$ cat config.mk
export PLATFORM = asap7
export DESIGN_NAME = branch_predictor_flat
export DESIGN_NICKNAME = d
export VERILOG_FILES = /design/src/rtl/branch_predictor_if.sv /design/src/rtl/branch_predictor.sv /design/src/flat_wrapper.sv
export SDC_FILE = /design/constraint.sdc
export NUM_CORES = 2
export LEC_CHECK = 0
export BUFFER_PORTS_ARGS = -buffer_cell BUFx2_ASAP7_75t_R
export CAP_MARGIN = 20
export CORE_MARGIN = 0.75
export CORE_UTILIZATION = 54
export CORNER = TC
export DETAILED_ROUTE_END_ITERATION = 10
export PLACE_DENSITY = 0.79
export SYNTH_ARGS = -nofsm -noshare
export SYNTH_HDL_FRONTEND = slang
export SYNTH_SLANG_ARGS = --single-unit
$ cat constraint.sdc
# times in ps, capacitances in fF
create_clock -name clk -period 630 [get_ports clk]
set_input_delay 31.5 -clock clk [delete_from_list [all_inputs] [get_ports clk]]
set_output_delay 31.5 -clock clk [all_outputs]
set_load 1 [all_outputs]
$ cat src/rtl/branch_predictor_if.sv
// Fetch/execute-side bus of the branch predictor.
// The pipeline side uses the master modport; the predictor uses slave.
interface branch_predictor_if;
   logic [31:0] PCF;
   logic        PredTakenF;
   logic [31:0] PredTargetF;
   logic        BranchE;
   logic        BranchTakenE;
   logic [31:0] PCE;
   logic [31:0] BranchTargetE;
   logic        PredTakenE;
   logic [31:0] PredTargetE;
   logic        MispredictE;
   logic [31:0] RecoverPCE;

   modport master (
      output PCF, BranchE, BranchTakenE, PCE, BranchTargetE, PredTakenE, PredTargetE,
      input  PredTakenF, PredTargetF, MispredictE, RecoverPCE
   );

   modport slave (
      input  PCF, BranchE, BranchTakenE, PCE, BranchTargetE, PredTakenE, PredTargetE,
      output PredTakenF, PredTargetF, MispredictE, RecoverPCE
   );
endinterface

$ cat src/rtl/branch_predictor.sv
// Direct-mapped branch target buffer with 2-bit saturating direction counters.
// Lookup at fetch is combinational; training happens at execute on BranchE.
// Optional feature: define BP_STATS_EN to add saturating BranchCount and
// MispredCount statistics outputs.
module branch_predictor #(
   parameter int unsigned IDX_W = 4
) (
   input  logic        clk,
   input  logic        reset,
   branch_predictor_if.slave bp
`ifdef BP_STATS_EN
   ,
   output logic [15:0] BranchCount,
   output logic [15:0] MispredCount
`endif
);

   localparam int unsigned ENTRIES = 2 ** IDX_W;
   localparam int unsigned TAG_W   = 30 - IDX_W;

   logic             valid_q  [ENTRIES];
   logic [TAG_W-1:0] tag_q    [ENTRIES];
   logic [31:0]      target_q [ENTRIES];
   logic [1:0]       ctr_q    [ENTRIES];

   logic [IDX_W-1:0] idx_f;
   logic [TAG_W-1:0] tag_f;
   logic             hit_f;

   logic [IDX_W-1:0] idx_e;
   logic [TAG_W-1:0] tag_e;
   logic             hit_e;
   logic [1:0]       ctr_e;
   logic [1:0]       ctr_next;

   // Fetch lookup; gated by reset so the prediction is safe before the first edge
   always_comb begin
      idx_f          = bp.PCF[IDX_W+1:2];
      tag_f          = bp.PCF[31:IDX_W+2];
      hit_f          = reset & valid_q[idx_f] & (tag_q[idx_f] == tag_f);
      bp.PredTakenF  = hit_f & ctr_q[idx_f][1];
      bp.PredTargetF = hit_f ? target_q[idx_f] : bp.PCF + 32'd4;
   end

   // Execute-side resolution: mispredict detection and the corrected next PC
   always_comb begin
      bp.MispredictE = bp.BranchE &
                       ((bp.PredTakenE != bp.BranchTakenE) |
                        (bp.PredTakenE & bp.BranchTakenE &
                         (bp.PredTargetE != bp.BranchTargetE)));
      bp.RecoverPCE  = bp.BranchTakenE ? bp.BranchTargetE : bp.PCE + 32'd4;
   end

   // Training-side probe of the entry addressed by the resolving branch
   always_comb begin
      idx_e    = bp.PCE[IDX_W+1:2];
      tag_e    = bp.PCE[31:IDX_W+2];
      hit_e    = valid_q[idx_e] & (tag_q[idx_e] == tag_e);
      ctr_e    = ctr_q[idx_e];
      ctr_next = ctr_e;
      if (bp.BranchTakenE) begin
         if (ctr_e != 2'b11) ctr_next = ctr_e + 2'd1;
      end else begin
         if (ctr_e != 2'b00) ctr_next = ctr_e - 2'd1;
      end
   end

   // Table update: train on hit, allocate on taken miss, ignore not-taken miss
   always_ff @(posedge clk or negedge reset) begin
      if (!reset) begin
         for (int unsigned i = 0; i < ENTRIES; i++) begin
            valid_q[i]  <= 1'b0;
            tag_q[i]    <= '0;
            target_q[i] <= '0;
            ctr_q[i]    <= 2'b01;
         end
      end else if (bp.BranchE) begin
         if (hit_e) begin
            ctr_q[idx_e] <= ctr_next;
            if (bp.BranchTakenE) target_q[idx_e] <= bp.BranchTargetE;
         end else if (bp.BranchTakenE) begin
            valid_q[idx_e]  <= 1'b1;
            tag_q[idx_e]    <= tag_e;
            target_q[idx_e] <= bp.BranchTargetE;
            ctr_q[idx_e]    <= 2'b10;
         end
      end
   end

`ifdef BP_STATS_EN
   // Saturating statistics of resolved branches and mispredictions
   always_ff @(posedge clk or negedge reset) begin
      if (!reset) begin
         BranchCount  <= '0;
         MispredCount <= '0;
      end else begin
         if (bp.BranchE && BranchCount != '1)      BranchCount  <= BranchCount + 16'd1;
         if (bp.MispredictE && MispredCount != '1) MispredCount <= MispredCount + 16'd1;
      end
   end
`endif

endmodule

$ cat src/flat_wrapper.sv
// flat-port wrapper written by rule: the top's interface ports become plain ports
module branch_predictor_flat 
#(
   parameter int unsigned IDX_W = 4
)
  (clk, reset, bp_PCF, bp_BranchE, bp_BranchTakenE, bp_PCE, bp_BranchTargetE, bp_PredTakenE, bp_PredTargetE, bp_PredTakenF, bp_PredTargetF, bp_MispredictE, bp_RecoverPCE);
  branch_predictor_if bp_i ();
  input  logic clk;
  input  logic reset;
  input wire logic [$bits(bp_i.PCF)-1:0] bp_PCF;
  input wire logic [$bits(bp_i.BranchE)-1:0] bp_BranchE;
  input wire logic [$bits(bp_i.BranchTakenE)-1:0] bp_BranchTakenE;
  input wire logic [$bits(bp_i.PCE)-1:0] bp_PCE;
  input wire logic [$bits(bp_i.BranchTargetE)-1:0] bp_BranchTargetE;
  input wire logic [$bits(bp_i.PredTakenE)-1:0] bp_PredTakenE;
  input wire logic [$bits(bp_i.PredTargetE)-1:0] bp_PredTargetE;
  output wire logic [$bits(bp_i.PredTakenF)-1:0] bp_PredTakenF;
  output wire logic [$bits(bp_i.PredTargetF)-1:0] bp_PredTargetF;
  output wire logic [$bits(bp_i.MispredictE)-1:0] bp_MispredictE;
  output wire logic [$bits(bp_i.RecoverPCE)-1:0] bp_RecoverPCE;
  assign bp_i.PCF = bp_PCF;
  assign bp_i.BranchE = bp_BranchE;
  assign bp_i.BranchTakenE = bp_BranchTakenE;
  assign bp_i.PCE = bp_PCE;
  assign bp_i.BranchTargetE = bp_BranchTargetE;
  assign bp_i.PredTakenE = bp_PredTakenE;
  assign bp_i.PredTargetE = bp_PredTargetE;
  assign bp_PredTakenF = bp_i.PredTakenF;
  assign bp_PredTargetF = bp_i.PredTargetF;
  assign bp_MispredictE = bp_i.MispredictE;
  assign bp_RecoverPCE = bp_i.RecoverPCE;
  branch_predictor #(.IDX_W(IDX_W)) u_core (.clk(clk), .reset(reset), .bp(bp_i));
endmodule
After elaboration in Yosys (flattened, before gate mapping) --
Cells that the tools add are included.
Storage, ports and cells: register bits after elaboration 976, input bits 133, output and inout port bits 66
Cells by class: $add $sub $neg 4, order comparisons 3, equal/unequal tests 5, multiplexer cells 39, bitwise logic cells 15, reductions and logical operators 6
Operators by type and width (number):
- $bwmux W512 | 1
- $bwmux W416 | 1
- $mux W32 | 7
- $bmux W26 S4 | 2
- $mux W26 | 5
- $bmux W32 S4 | 1
- $demux W32 S4 | 1
- $demux W26 S4 | 1
- $add A32 B3 Y32 const B | 2
- $eq A26 B26 Y1 | 2
- $bwmux W32 | 1
- $ne A32 B32 Y1 | 1
- $or A16 B16 Y16 | 2
- $and A16 B16 Y16 | 1
- $bmux W2 S4 | 2
- $mux W2 | 8
- $not A16 Y16 | 1
- $ge A5 B5 Y1 const B | 2
- $not A4 Y5 | 2
- $bmux W1 S4 | 2
- $demux W2 S4 | 1
- $and A1 B1 Y1 | 7
- $lt A5 B1 Y1 const B | 1
- $mux W1 | 5
- other kinds (11) | 13

Logic depth before layout (Yosys ltp) --
depth after elaboration 9, gate-level depth with buffers 17

Worst setup path before layout --
Ideal clock, no wire load.
path kind input to output, start point in bp_PCE[2], end point out bp_RecoverPCE[30], data arrival time 457.0 ps, path slack 141.5 ps, stages on the path 12, path buffers 3, cell sequence BUFx6f BUFx4f BUFx6f AND4x2 AND5x2 AND5x2 AND5x2 AND5x1 AND3x1 AND2x4 XNOR2x2 AO21x2
On the way: cells in the longest elaborated chain, start to end 2
RTL lines:
- from (decl) | line flat_wrapper.sv:13 | input wire logic [$bits(bp_i.PCE)-1:0] bp_PCE;
- $add A32 B3 Y32 | line branch_predictor.sv:51 | bp.RecoverPCE = bp.BranchTakenE ? bp.BranchTargetE : bp.PCE + 32'd4;
- $mux W32 | line branch_predictor.sv:51
- to (decl) | line flat_wrapper.sv:20 | output wire logic [$bits(bp_i.RecoverPCE)-1:0] bp_RecoverPCE;
No other way between the ends.

Final worst setup path --
start point reg u_core.tag_q[120] in the netlist's numbering, end point out bp_PredTargetF[31]
On the way: cells in the longest elaborated chain, start to end 6
RTL lines:
- from (decl) | line branch_predictor.sv:22 | logic [TAG_W-1:0] tag_q [ENTRIES];
- from (signal, indexed assignment) | line branch_predictor.sv:83 | tag_q[idx_e] <= tag_e;
- $bmux W26 S4 | line branch_predictor.sv:40 | hit_f = reset & valid_q[idx_f] & (tag_q[idx_f] == tag_f);
- $mux W26 (not written as such) (2 in series) | line branch_predictor.sv:40
- $eq A26 B26 Y1 | line branch_predictor.sv:40
- $and A1 B1 Y1 | line branch_predictor.sv:40
- $mux W32 | line branch_predictor.sv:42 | bp.PredTargetF = hit_f ? target_q[idx_f] : bp.PCF + 32'd4;
- to (decl) | line flat_wrapper.sv:18 | output wire logic [$bits(bp_i.PredTargetF)-1:0] bp_PredTargetF;
No other way between the ends. The select of a mux whose other input is x is not followed.

==> flow_summary.json <==
{
  "yosysTopAreaCell": "DFFASRHQNx1",
  "clk_latency_ps": 126,
  "clkTransAtPathRegs_ps": 20,
  "violations": "max-slew violations",
  "synthFlopType": "DFFASRHQNx1",
  "start_util_pct": 54.2,
  "finalHoldViolations": 0,
  "nFillCells": 8142,
  "grt-ovfl-total": 0,
  "max_freq_ghz": 1.59,
  "seqPwrFrac_pct": 44.3,
  "path_max_fanout": 19,
  "cts_buffers": 53,
  "seq_area_um2": 370,
  "utilization_pct": 59.1,
  "start_kind": "flop",
  "p_sw_mw": 1.81,
  "clock_sinks": 976,
  "p_per_area_nw_per_um2": 5570,
  "die_w_um": 42.4,
  "run_status": "finished, violations left",
  "synth_area_leaders": "DFFASRHQNx1 (41%), AO21x1 (10%), OA211x2 (7.4%)",
  "rows": 151,
  "hpwl_um": 17700,
  "diodes": 0,
  "wl_per_cell_um": 3.46,
  "io_buffers": 198,
  "worst-setup-path-type": "reg -> out",
  "cts_buffer_depth": 3,
  "routed_wl_um": 28700,
  "worstPathArrival_ps": 596,
  "synthArstFlopShare_pct": 100,
  "num_vias": 74500,
  "first_pass_iters": 6,
  "pwr-share-clk_pct": 26.2,
  "ys_warn_count": 1,
  "finalSetupViolations": 0,
  "power.leakage_nw": 682,
  "vias_per_cell": 9.00,
  "multi_input_area_um2": 454,
  "synth_area_um2": 902,
  "grt_pass1_wl_um": 40200,
  "grtUsageTotal_pct": 18.4,
  "critPathCaptureType": "primary output",
  "netSwitchingFraction_pct": 33.0,
  "reg2reg_slack_ps": 80,
  "finalWeightedCongestion": 0.649,
  "synthCells": 6882,
  "combPwrFrac_pct": 29.5,
  "first_iter_violations": 2690,
  "cp.required_ps": 599,
  "final_common_cell": "AO21x1",
  "rr_startpoint": "u_core.tag_q[263]",
  "layout_common_cells": "AO21x1 (1061), DFFASRHQNx1 (976), TIEHIx1 (976), NAND2x1 (682), OA211x2 (571)",
  "p_int_mw": 3.67,
  "fin_crit_sh_pct": 99.6,
  "grt_max_degree": 161,
  "synth_top_area_share_pct": 41.0,
  "fin_nets": 7987,
  "synth.avg_cell_area_um2": 0.131,
  "cts_tree": "done",
  "placed_area_um2": 944,
  "max_cap_viol_count": 0,
  "min_path_type": "in -> async",
  "drc": 0,
  "layout-drive-gt1-share_pct": 23.8,
  "ys_seq_elements": 976,
  "cts_max_level": 2,
  "slew_headroom_pct": -20.7,
  "ys_seq_area_share_pct": 41.0,
  "fin_crit_ps": 628,
  "ant_nets": 0,
  "ctsRootBufferMaster": "BUFx8",
  "io_pins": 199,
  "rr_worst_depth": 13,
  "ir_worst_vdd_uv": 2800,
  "die_area_um2": 1800,
  "r2r_end": "u_core.tag_q[280]",
  "worst_pin_slew_ps": 386,
  "syn_to_final_growth_pct": 9.05,
  "stdcell_area_um2": 984,
  "die_h_um": 42.4,
  "grt_pass1_vias": 62700,
  "clock_skew_ps": 21.5,
  "coreArea_um2": 1660,
  "maxSlewViolCount": 145,
  "yosysUniqueCellTypes": 51
}
power by group through the flow:
stage | Sequential [mW] | Clock (mW) | Combinational, mW
after global placement | 2.46 | 0 | 1.51
after floorplan | 2.43 | 0 | 1.31
after detailed placement | 2.47 | 0 | 1.53
after CTS | 2.43 | 1.42 | 1.57
final | 2.43 | 1.43 | 1.62
after global routing | 2.45 | 1.47 | 1.67
kinds of logic (layout without fill, tap and decap cells):
logic type / count (synthesis) / count (layout) / synth area share, %
AOI/OAI and AO/OA: 2137 / 2137 / 24.4
xor gates and xnor gates: 87 / 87 / 1.55
adders and majority gates: 2 / 2 / 0.0291
buffers and inverters: 1252 / 1292 / 8.66
DFF: 976 / 976 / 41.0
other: 1 / 976 / 0.00485
and+or+nand+nor: 2427 / 2427 / 24.3
cell usage after synthesis, types with 68 or more instances:
cell type / count
AOI21x1: 184
OR3x1: 263
OA21x2: 134
OAI21x1: 68
NOR2x1: 517
INVx1: 573
OR2x2: 77
OA211x2: 571
AND3x1: 513
AND2x2: 221
NAND2x1: 682
DFFASRHQNx1: 976
AO21x1: 1061
BUFx2: 585
worst max-delay path by stage:
stage                            startpoint                 end  cells after the start
after detailed placement          bp_PCF[4]  bp_PredTargetF[31]                     12
after floorplan                   bp_PCE[2]   bp_RecoverPCE[30]                     12
final                     u_core.tag_q[120]  bp_PredTargetF[31]                     12
after global routing      u_core.tag_q[120]   bp_PredTargetF[5]                     12
after global placement            bp_PCF[4]  bp_PredTargetF[31]                     12
after CTS                 u_core.tag_q[164]   bp_PredTargetF[5]                     12
layer usage:
metal / up-vias / routed length, um / track usage (%)
M7: - / 6 / 0
M6: 10 / 99 / 0.186
M5: 88 / 1460 / 5.64
M4: 1073 / 6370 / 8.27
M3: 9233 / 13500 / 36.6
M2: 39700 / 7270 / 40.3
M1: 24400 / - / -
repair_timing:
action	CTS	global route
pin swaps	0	0
hold buffers	168	1
cloned	0	0
hold endpoints to repair	1092	1
setup buffers	8	25
endpoints found under the setup margin	27	31
gates resized for setup	1	5
area by class of cell:
cell class,count,area share (%)
clock buffers,80,2.16
clock inverters,18,0.313
inverters,576,2.59
multi-input cells,4653,46.2
flip-flops and latches,976,37.6
well taps,378,1.12
tie cells,976,4.34
repair buffers,618,5.71
stage by stage:
stage | setup TNS (ps) | power (mW) | worst slack (ps) | cells | hold WS (ps)
floorplan | 0 | 3.74 | 141 | 7857 | 4.83
global placement | 0 | 3.97 | 38.5 | 7974 | 43.4
detailed placement | 0 | 3.99 | 35.9 | 7974 | 43.8
CTS | 0 | 5.41 | 0.00844 | 8248 | 0.583
global route | -0.953 | 5.59 | -0.953 | 8275 | 2.36
finish | 0 | 5.48 | 2.40 | 8275 | 3.26
critical path: stages, from the launching register on:
cell and delay, ps:
DFFASRHQNx1 68, AND2x2 29, AO21x1 24, AO22x1 29
OR4x1 56, NAND3x1 32, AND4x1 34, AND4x1 35
AND5x2 50, BUFx4f 31, OR2x2 32, OA21x2 21
BUFx2 19
registers in the layout (all words and copies together) (netlist names):
signal / flops
u_core.target_q: 512
u_core.tag_q: 416
u_core.ctr_q: 32
u_core.valid_q: 16
(Power assumes the default switching activity.)
